### src/rtl/debounce_multi.sv
// N-channel button debouncer with per-channel active-level selection, press/release
// edge pulses, and long-press / auto-repeat events driven by a per-channel hold FSM.
module debounce_multi #(
  parameter int              N_CH          = 4,
  parameter int              STABLE_CYCLES = 500000,
  parameter int              LONG_CYCLES   = 50000000,
  parameter int              REPEAT_CYCLES = 10000000,
  parameter logic [N_CH-1:0] ACTIVE_LOW    = '0
) (
  input  logic            clk,
  input  logic            reset,
  input  logic [N_CH-1:0] button_in,
  output logic [N_CH-1:0] db_out,
  output logic [N_CH-1:0] press_p,
  output logic [N_CH-1:0] release_p,
  output logic [N_CH-1:0] long_p,
  output logic [N_CH-1:0] repeat_p
);

  localparam int SW = $clog2(STABLE_CYCLES);
  localparam int HW = (LONG_CYCLES > 1) ? $clog2(LONG_CYCLES) : 1;
  localparam int RW = (REPEAT_CYCLES > 1) ? $clog2(REPEAT_CYCLES) : 1;

  localparam logic [SW-1:0] STABLE_LAST = SW'(STABLE_CYCLES - 1);
  localparam logic [HW-1:0] LONG_LAST   = HW'(LONG_CYCLES - 1);
  localparam logic [RW-1:0] REPEAT_LAST = RW'((REPEAT_CYCLES > 0) ? REPEAT_CYCLES - 1 : 0);

  typedef enum logic [1:0] {
    ST_IDLE,
    ST_HOLD,
    ST_LONG
  } hold_state_e;

  for (genvar i = 0; i < N_CH; i++) begin : g_ch
    logic          sync1;
    logic          sync2;
    logic          s;
    logic          db;
    logic          flip;
    logic          rise;
    logic          fall;
    logic [SW-1:0] cnt;
    logic          press_q;
    logic          release_q;

    hold_state_e   state_q;
    hold_state_e   state_d;
    logic [HW-1:0] hold_q;
    logic [HW-1:0] hold_d;
    logic [RW-1:0] rep_q;
    logic [RW-1:0] rep_d;
    logic          long_q;
    logic          long_d;
    logic          repeat_q;
    logic          repeat_d;

    assign s    = sync2 ^ ACTIVE_LOW[i];
    assign flip = (s != db) && (cnt == STABLE_LAST);
    assign rise = flip & s;
    assign fall = flip & ~s;

    // Synchronizer resets to the released pin level so active-low channels
    // idling high never look pressed while the pipeline refills after reset.
    always_ff @(posedge clk or posedge reset) begin
      if (reset) begin
        sync1     <= ACTIVE_LOW[i];
        sync2     <= ACTIVE_LOW[i];
        cnt       <= '0;
        db        <= 1'b0;
        press_q   <= 1'b0;
        release_q <= 1'b0;
      end else begin
        sync1     <= button_in[i];
        sync2     <= sync1;
        press_q   <= 1'b0;
        release_q <= 1'b0;
        if (s == db) begin
          cnt <= '0;
        end else if (cnt != STABLE_LAST) begin
          cnt <= cnt + 1'b1;
        end else begin
          db        <= s;
          cnt       <= '0;
          press_q   <= s;
          release_q <= ~s;
        end
      end
    end

    always_ff @(posedge clk or posedge reset) begin
      if (reset) begin
        state_q  <= ST_IDLE;
        hold_q   <= '0;
        rep_q    <= '0;
        long_q   <= 1'b0;
        repeat_q <= 1'b0;
      end else begin
        state_q  <= state_d;
        hold_q   <= hold_d;
        rep_q    <= rep_d;
        long_q   <= long_d;
        repeat_q <= repeat_d;
      end
    end

    // A release decided on this edge wins over any long/repeat event due now.
    always_comb begin
      state_d  = state_q;
      hold_d   = hold_q;
      rep_d    = rep_q;
      long_d   = 1'b0;
      repeat_d = 1'b0;
      case (state_q)
        ST_IDLE: begin
          if (rise) begin
            state_d = ST_HOLD;
            hold_d  = '0;
          end
        end
        ST_HOLD: begin
          if (fall) begin
            state_d = ST_IDLE;
            hold_d  = '0;
          end else if (hold_q == LONG_LAST) begin
            state_d = ST_LONG;
            long_d  = 1'b1;
            rep_d   = '0;
          end else begin
            hold_d = hold_q + 1'b1;
          end
        end
        ST_LONG: begin
          if (fall) begin
            state_d = ST_IDLE;
            hold_d  = '0;
            rep_d   = '0;
          end else if (REPEAT_CYCLES > 0) begin
            if (rep_q == REPEAT_LAST) begin
              repeat_d = 1'b1;
              rep_d    = '0;
            end else begin
              rep_d = rep_q + 1'b1;
            end
          end
        end
        default: begin
          state_d = ST_IDLE;
          hold_d  = '0;
          rep_d   = '0;
        end
      endcase
    end

    assign db_out[i]    = db;
    assign press_p[i]   = press_q;
    assign release_p[i] = release_q;
    assign long_p[i]    = long_q;
    assign repeat_p[i]  = repeat_q;
  end

endmodule

### config.mk
export PLATFORM = ihp-sg13g2
export DESIGN_NAME = debounce_multi
export DESIGN_NICKNAME = d
export VERILOG_FILES = /design/src/rtl/debounce_multi.sv
export SDC_FILE = /design/constraint.sdc
export NUM_CORES = 1
export LEC_CHECK = 0
export BUFFER_PORTS_ARGS = -buffer_cell sg13g2_buf_2
export CELL_PAD_IN_SITES_DETAIL_PLACEMENT = 1
export CELL_PAD_IN_SITES_GLOBAL_PLACEMENT = 1
export CORE_MARGIN = 22
export CORE_UTILIZATION = 40
export CTS_CLUSTER_DIAMETER = 60
export DETAILED_ROUTE_END_ITERATION = 8
export PLACE_DENSITY = 0.72
export REMOVE_ABC_BUFFERS = 1
export SETUP_SLACK_MARGIN = 0.02
export SYNTH_ARGS = -nofsm -noshare
export SYNTH_HDL_FRONTEND = slang
export SYNTH_SLANG_ARGS = --single-unit
### constraint.sdc
create_clock -name clk -period 6.3 [get_ports clk]
set_input_delay 1.26 -clock clk [delete_from_list [all_inputs] [get_ports clk]]
set_output_delay 1.26 -clock clk [all_outputs]
set_load 0.01 [all_outputs]
Yosys cells after proc, flatten, opt, wreduce, memory -nomap -nowiden --
Index checks and enable logic that the tools add are counted.
Word-level totals: input bits 6, register bits 312, output and inout port bits 20
Operators by class: eq/ne operators 56, reduce and logical (&&, ||, !) cells 24, bitwise gates (word level) 24, mux-type cells 108, $add $sub $neg 12
Operators with widths (count):
- 2-to-1 mux 26 bit | 16
- 2-to-1 mux 24 bit | 16
- one-hot mux 26 bit (3 select lines) | 4
- one-hot mux 24 bit (3 select lines) | 4
- 2-to-1 mux 19 bit | 8
- adder 26 x 1 -> 26 bit (second input constant) | 4
- equality test 26 bit (second input constant) | 4
- adder 24 x 1 -> 24 bit (second input constant) | 4
- equality test 24 bit (second input constant) | 4
- adder 19 x 1 -> 19 bit (second input constant) | 4
- equality test 19 bit (second input constant) | 4
- != test 19 bit (second input constant) | 4
- 2-to-1 mux 1 bit | 40
- AND reduction 3 bit | 12
- 2-to-1 mux 2 bit | 16
- != test 2 bit (second input constant) | 16
- != test 3 bit (second input constant) | 8
- one-hot mux 2 bit (3 select lines) | 4
- inverter 1 bit | 16
- AND 1 bit | 8
- equality test 2 x 1 -> 1 bit (second input constant) | 4
- equality test 2 bit (second input constant) | 4
- zero test 2 bit | 4
- AND reduction 2 bit | 4
- other kinds (3) | 12

Logic depth before layout (Yosys ltp) --
Gate-level depths: netlist of run 1.
depth in word-level cells 5, mapped depth 14

Worst setup path after synthesis of run 1 --
OpenSTA, ideal clock, no wires.
kind reg2reg, start register g_ch[2].cnt[0], end register g_ch[2].cnt[18], cell stages (with the launch flop) 13, buffers on the path 5, data arrival time 1.456 ns, setup time 0.121 ns, clock period less this slack 1.578 ns, data required time 6.179 ns, setup slack 4.722 ns, cells stage by stage dfrbpq_1 > buf_4 > and4_1 > buf_2 > and4_1 > buf_2 > and4_1 > buf_2 > and4_1 > buf_2 > nand4_1 > xor2_1 > nor2_1
On the way: word-level cells in the longest chain between the ends 3, elaborated cells on any way between the ends 4, those cells by class add/sub: 1; eq/ne: 1; mux: 2
Ends and longest elaborated chain:
- from (decl) | line 42 | logic [SW-1:0] cnt;
- from (signal assigned) | line 80 | cnt <= cnt + 1'b1;
- adder 19 x 1 -> 19 bit / != test 19 bit (equally long branches) | line 80, 79
- 2-to-1 mux 19 bit (*) | line 79 | end else if (cnt != STABLE_LAST) begin
- 2-to-1 mux 19 bit (*) | line 77 | if (s == db) begin
Mark *: on every way between the ends. The rest lies on a longest branch, timed or not. A chain may end at the register's enable or synchronous reset.

==> results.toml, run 1 <==
[outcome]
outcome = "finished, final reports clean"

[power]
p_leak_nw = 2886
ir_drop_mv = 8.078
p_seq_share_pct = 55.5
switching_share_pct = 14.30
p_comb_share_pct = 0.9
fin_total_pwr_mw = 4.859
power_switching_uw = 695.0
p_int_mw = 4.162
clkPwrFrac_pct = 43.6
powerDensity_mw_per_mm2 = 147.5

[hold_path]
hp-class = "reg2reg"

[place]
gp_congestion = 0.4706
io_buffer_count = 25
dp_hpwl_um = 37330
dpl-instance-area_mm2 = 0.03001
dp.cells = 1854

[yosys]
synth.yosys.warnings = 1
synthCells = 2026
ys.flop_type = "dfrbpq_1"
yosys_register_bits = 312
synth.distinct_cells = 38
synth_area_mm2 = 0.03193
synth.avg_cell_area_um2 = 15.76
yosysSeqAreaShare_pct = 47.86

[setup_path]
start_kind = "input port"
required_ns = 6.41
reg2reg_slack_ns = 3.72
cp.arrival_ns = 3.01
path_class = "in2async"
path_max_fanout = 8
endpoint_kind = "async pin"

[global_route]
grt_pass1_vias = 13410
antenna_found_initial = 0
grt_max_degree = 9
grt_pass1_wl_um = 84300
grt_overflow = 0
grt_use_total_pct = 6.231

[timing]
hold_ws_ns = 0.1916
min_period_ns = 2.900
drv_fanout = 0
fin_crit_sh_pct = 46.03
hold_violations = 0
finClkSkew_ns = 0.008318
max_freq_ghz = 0.3448
setup_viol_count_final = 0
slew_headroom_pct = 74.18
rsz0062_at_grt = "no"
worst_pin_slew_ns = 0.6474
maxSlewViolCount = 0

[clocking]
cts_setup_buffers = 0
cts_resized = 0
path_clk_slew_ns = 0.02
clk_latency_ns = 0.28
clock-root-buffer = "buf_16"
cts_buffer_depth = 3
numCtsBuffers = 55
tritoncts = "built"
clock-sinks = 312
htreeDepth = 3
cts-hold-fix-buffers = 0

[detailed_routing]
wl_per_cell_um = 26.43
dr.pass1.iters = 4
routed_via_density = 6.620
drtIter0Drc = 511
ant_nets = 0
dr_wl_metal3_um = 21910
remaining_drc_errors = 0
wl_metal2_um = 28700
vias = 12780
dr_wl_metal4_um = 415
routed.top_layer = "Metal5"
wl_um = 51040

[floorplanning]
rows = 74
die_x_um = 326.6
die_y_um = 326.6
num_io_pins = 26
die_area_mm2 = 0.1066
taps = 0
core_mm2 = 0.07895
start_util_pct = 40.45

[finish]
multi_input_area_mm2 = 0.01334
nets = 1917
fin_cells = 1931
synthToLayoutAreaGrowth_pct = 3.199
regArea_mm2 = 0.01528
final_cell_area_mm2 = 0.03295
final_core_util_pct = 41.74
drive_above_1_share_pct = 6.111
fillers = 5266
insertedDiodeCount = 0

[run]
maxCapViolations = 0
-- stage by stage --
step	setup slack [ns]	setup TNS [ns]
2_1_floorplan	-0.4275	-133.39
4_1_cts	3.385	0
5_1_grt	3.259	0
6_report	3.400	0
3_3_place_gp	3.110	0
3_5_place_dp	3.055	0
-- routing by layer --
layer | up-vias | GRT usage [%]
Metal1 | 6766 | -
Metal2 | 5916 | 15.89
Metal3 | 99 | 9.649
Metal4 | 2 | 0.02399
Metal5 | - | 0
-- power by group through the flow --
stage          logic, mW  registers [mW]  clock network, mW
2_1_floorplan     0.0278            2.76                  0
3_3_place_gp      0.0445            2.72                  0
3_5_place_dp      0.0460            2.72                  0
4_1_cts           0.0463            2.70               2.14
5_1_grt           0.0507            2.70               2.23
6_report          0.0449            2.70               2.12
-- sequential cells by signal, summed over array words and instances, names as in the netlist --
signal	count
g_ch.release_q	4
g_ch.rep_q	96
g_ch.cnt	76
g_ch.long_q	4
g_ch.press_q	4
g_ch.repeat_q	4
g_ch.state_q	8
g_ch.s	4
g_ch.hold_q	104
g_ch.db	4
g_ch.sync1	4
-- cells in the mapped netlist, drive strengths merged (45+ instances only) --
cell | n | area [um^2]
nand2 | 124 | 903.6
o21ai | 197 | 1787
nor2 | 250 | 1822
buf | 306 | 2945
nand3 | 100 | 907.2
xnor2 | 56 | 812.9
nand4 | 85 | 925.3
a21oi | 78 | 718.5
and2 | 57 | 517.1
xor2 | 88 | 1277
inv | 65 | 368.3
and4 | 45 | 653.2
dfrbpq | 312 | 15280
-- placed cells by master (no fill, tap or decap), drive strengths merged --
cell type  count
nor3          40
a22oi         13
and2          57
inv           78
a21oi         78
nand2        124
buf          198
or3           17
and3          28
o21ai        197
dfrbpq       312
nor2b         18
xnor2         56
or2           18
nor2         250
a21o          28
xor2          88
nand3b        12
nand4         85
nand2b        38
mux2           7
or4            3
nand3        100
and4          45
nor4          39
a221oi         2
-- final cells by class --
cell class,count,share of cell area [%]
clock buffer,64,8.677
clock inverter,13,0.2698
inverter,65,1.118
multi-input combinational,1343,40.47
sequential,312,46.38
timing repair buffer,134,3.089
-- cell families after synthesis --
kind of cell | synth area share, %
buffers and inverters | 10.38
xor gates and xnor gates | 6.546
muxes | 0.3977
AOI/OAI and AO/OA | 9.499
and+or+nand+nor | 25.32
DFF | 47.86
-- worst max-delay path, stage by stage --
cell and delay [ns]:
buf_2 0.06, inv_1 0.16, buf_1 0.23, buf_1 0.21, buf_1 0.19, buf_1 0.18
buf_1 0.23, buf_1 0.25, buf_1 0.24
-- path summary, 6_finish.rpt --
check / from / end / depth (start not counted)
max in group clk: g_ch[2].cnt[0] / g_ch[2].rep_q[10] / 9
worst max-delay path: reset / g_ch[3].cnt[17] / 9
worst min-delay path: g_ch[2].sync1 / g_ch[2].s / 0
worst min register to register: g_ch[2].sync1 / g_ch[2].s / 0
min in group asynchronous: reset / g_ch[1].hold_q[5] / 2
worst max register to register: g_ch[2].cnt[0] / g_ch[2].rep_q[10] / 9
No activity file was read; power rests on OpenSTA's default activity.
==> inputs of run 2 (changes only) <==
Settings changed: PLACE_DENSITY 0.72 to 0.69.
Clock period 6.3 ns to 2.9 ns, I/O delays scaled along.
==> results.toml, run 2 (synthesized netlist as in run 1, its figures left out) <==
[floorplanning]
taps = 0
rows = 74
die_y_um = 326.6
start_util_pct = 40.45
num_io_pins = 26
core_mm2 = 0.07895
die_area_mm2 = 0.1066
die_x_um = 326.6

[timing]
slew_headroom_pct = 77.31
drv_fanout = 0
finClkSkew_ns = 0.007838
min_period_ns = 2.177
finalWorstSetupSlack_ns = 0.7226
fin_crit_sh_pct = 75.08
worst_pin_slew_ns = 0.5689
hold_ws_ns = 0.1912
setup_viol_count_final = 0
maxSlewViolCount = 0
rsz0062_at_grt = "no"
max_freq_ghz = 0.4593
hold_violations = 0

[setup_path]
required_ns = 3.05
cp.arrival_ns = 2.33
path_class = "reg2reg"
endpoint_kind = "flip-flop"
cp_slowest_stage_delay_ns = 0.38
path_max_fanout = 8
start_kind = "flip-flop"
cpMaxStageDelayCell = "nand4_1"
path_cells = "and4_1, and2_1, nand4_1, a22oi_1, buf_1, buf_1, nand4_1, xor2_1, nor2_1"

[finish]
regMostFlops = "g_ch.hold_q"
drive_above_1_share_pct = 6.427
layout_common_cells = "dfrbpq_1, nor2_1, o21ai_1"
regArea_mm2 = 0.01528
synthToLayoutAreaGrowth_pct = 3.415
final_common_cell = "dfrbpq_1"
fillers = 5332
top_regs = "g_ch.hold_q: 104 flops, g_ch.rep_q: 96 flops, g_ch.cnt: 76 flops"
largest_reg_flops = 104
insertedDiodeCount = 0
multi_input_area_mm2 = 0.01334
nets = 1926
fin_cells = 1945

[detailed_routing]
ant_nets = 0
dr.pass1.iters = 4
vias = 12840
dr_wl_metal4_um = 358
routed_via_density = 6.602
wl_per_cell_um = 26.27
wl_metal2_um = 29200
dr_wl_metal3_um = 21520
drtIter0Drc = 447
wl_um = 51090
routed.top_layer = "Metal5"
remaining_drc_errors = 0

[clocking]
clock-root-buffer = "buf_16"
cts_setup_buffers = 0
htreeDepth = 3
clock-sinks = 312
tritoncts = "built"
clk_latency_ns = 0.28
numCtsBuffers = 56
cts_resized = 0
cts-hold-fix-buffers = 0
cts_buffer_depth = 3
path_clk_slew_ns = 0.02

[global_route]
antenna_found_initial = 0
grt_pass1_wl_um = 85060
grt_use_total_pct = 6.261
grt_overflow = 0
grt_max_degree = 9
grt_pass1_vias = 13820

[place]
io_buffer_count = 25
dp.cells = 1862
dp_hpwl_um = 37050
gp_congestion = 0.4696
place_ws_ns = 0.7285

[power]
fin_total_pwr_mw = 10.54
ir_drop_mv = 4.122
p_leak_nw = 2873
powerDensity_mw_per_mm2 = 319.0

[run]
maxCapViolations = 0

[hold_path]
hp-class = "reg2reg"

[outcome]
outcome = "finished, final reports clean"
run 2: cell count changes in the layout (fill, tap and decap cells not counted), sizes merged:
cell and change:
buf +10, inv +4
run 2: routing by layer:
metal / GRT usage [%] / up-vias
Metal5: 0 / -
Metal2: 15.92 / 5975
Metal1: - / 6771
Metal4: 0.01999 / 5
Metal3: 9.734 / 90
run 2: stage by stage:
step,instance area [um^2],setup TNS (ns),utilization [%]
CTS,33020,0,41.83
global route,33020,0,41.83
floorplan,28990,-982.03,-
detailed placement,30080,0,38.10
finish,33020,0,41.83
global placement,30080,0,38.10
run 2: worst paths after layout:
kind	start	end	slack, ns	depth (start not counted)
min	g_ch[2].sync1	g_ch[2].s	0.19	0
max reg2reg	g_ch[3].cnt[0]	g_ch[3].hold_q[8]	0.72	9
max	g_ch[3].cnt[0]	g_ch[3].hold_q[8]	0.72	9
min reg2reg	g_ch[2].sync1	g_ch[2].s	0.19	0
min in group asynchronous	reset	g_ch[1].release_q	0.84	3
max in group asynchronous	reset	g_ch[3].hold_q[10]	1.46	5
run 2: worst max-delay path, delay by kind of cell (launching register included):
kind                      cells  cell delay (ns)
and+or+nand+nor               5             0.97
buffers and inverters         2             0.40
xor gates and xnor gates      1             0.12
DFF                           1             0.22
AOI/OAI and AO/OA             1             0.34
run 2: cell type report:
type                       count  area share [%]
inverter                      65           1.115
sequential                   312           46.28
clock inverter                17          0.3791
multi-input combinational   1343           40.38
timing repair buffer         142           3.302
clock buffer                  66           8.538
run 2: power breakdown:
| group | switching (mW) | internal, mW |
|---|---|---|
| registers | 0.0107 | 5.85 |
| logic | 0.0773 | 0.0248 |
| clock network | 1.44 | 3.14 |
==> inputs of run 3 (changes only) <==
Clock period 2.9 ns to 2.25 ns, I/O delays scaled along.
==> results.toml, run 3 (synthesized netlist as in run 1, its figures left out) <==
[detailed_routing]
ant_nets = 0
wl_um = 52410
drtIter0Drc = 502
dr.pass1.iters = 4
wl_per_cell_um = 26.70
vias = 13050
routed_via_density = 6.648
remaining_drc_errors = 0

[setup_path]
path_class = "reg2reg"
critical-path-top-delay-family = "simple AND/OR/NAND/NOR gates"
path_cells = "and4_1, and2_1, nand4_1, inv_2, nor3_1, nor2_1, buf_1, o21ai_1, o21ai_1"
r2r-start = "g_ch[0].cnt[0]"
cp.arrival_ns = 2.14
cpMaxStageDelayCell = "nand4_1"
startpoint = "g_ch[0].cnt[0]"
path_buf_inv = 2
endpoint_kind = "flip-flop"
path_max_fanout = 8
cp_slowest_stage_delay_ns = 0.35
required_ns = 2.39
start_kind = "flip-flop"
cpMostUsedCell = "o21ai_1"

[floorplanning]
die_y_um = 326.6
die_x_um = 326.6
taps = 0
die_area_mm2 = 0.1066
core_mm2 = 0.07895
num_io_pins = 26
start_util_pct = 40.45
rows = 74

[place]
gp_congestion = 0.4704
dp_hpwl_um = 38520
io_buffer_count = 25
dpl-instance-area_mm2 = 0.03028

[clocking]
clk_latency_ns = 0.28
clock-sinks = 312
cts_resized = 0
cts_setup_buffers = 0
htreeDepth = 3
cts_buffer_depth = 3
clock-root-buffer = "buf_16"
tritoncts = "built"
cts-hold-fix-buffers = 0
path_clk_slew_ns = 0.02
numCtsBuffers = 57

[timing]
hold_violations = 0
rsz0062_at_grt = "no"
worst_pin_slew_ns = 0.4707
maxSlewViolCount = 0
max_freq_ghz = 0.4984
setup_viol_count_final = 0
finClkSkew_ns = 0.007193
hold_ws_ns = 0.1909
drv_fanout = 0
slew_headroom_pct = 81.23
fin_crit_sh_pct = 89.17
min_period_ns = 2.006

[global_route]
grt_use_total_pct = 6.383
grt_overflow = 0
grt_pass1_vias = 13620
antenna_found_initial = 0
grt_pass1_wl_um = 86120
grt_max_degree = 9

[finish]
final_cell_area_mm2 = 0.03327
nets = 1946
synthToLayoutAreaGrowth_pct = 4.193
regMostFlops = "g_ch.hold_q"
drive_above_1_share_pct = 6.979
final_core_util_pct = 42.14
final_common_cell = "dfrbpq_1"
top_regs = "g_ch.hold_q: 104 flops, g_ch.rep_q: 96 flops, g_ch.cnt: 76 flops"
insertedDiodeCount = 0
largest_reg_flops = 104
layout_common_cells = "dfrbpq_1, nor2_1, o21ai_1"

[hold_path]
hp-start = "g_ch[0].sync1"
hp-class = "reg2reg"

[power]
powerDensity_mw_per_mm2 = 411.7
ir_drop_mv = 4.714
p_leak_nw = 2857

[run]
maxCapViolations = 0

[outcome]
outcome = "finished, final reports clean"
[run 3: area by class of cell]
cell class	instances	area [um^2]
Fill cell	5324	45680
Multi-Input combinational cell	1343	13340
Inverter	65	368.3
Clock buffer	67	2887
Sequential cell	312	15280
Clock inverter	15	108.9
Timing Repair Buffer	161	1288
[run 3: stage by stage]
| step | instances | TNS [ns] | total power [mW] | setup slack (ns) |
|---|---|---|---|---|
| after CTS | 1963 | 0 | 13.77 | 0.2068 |
| after floorplan | 1720 | -1144.27 | 7.792 | -3.668 |
| final | 1963 | 0 | 13.70 | 0.2436 |
| after detailed placement | 1881 | 0 | 7.753 | 0.2132 |
| after global placement | 1881 | 0 | 7.748 | 0.3564 |
| after global routing | 1963 | 0 | 14.01 | 0.02766 |
[run 3: worst paths after layout]
path | endpoint | slack, ns | depth (start not counted)
max reg2reg | g_ch[0].rep_q[19] | 0.24 | 9
min reg2reg | g_ch[0].s | 0.19 | 0
max | g_ch[0].rep_q[19] | 0.24 | 9
max in group asynchronous | g_ch[0].cnt[0] | 1.00 | 5
min | g_ch[0].s | 0.19 | 0
min in group asynchronous | g_ch[1].cnt[7] | 0.75 | 3
[run 3: per-layer routing]
layer	vias to the layer above	wire, um	share of wire (%)	GRT usage, %
Metal1	6827	-	-	-
Metal3	141	21840	42	9.706
Metal2	6083	29970	57	16.53
Metal4	0	604	1.2	0
Metal5	-	0	0	0
[run 3: power breakdown]
part           switching, mW  internal [mW]
clock network           1.87           4.13
logic                  0.102         0.0385
registers             0.0145           7.53
total                   1.99           11.7
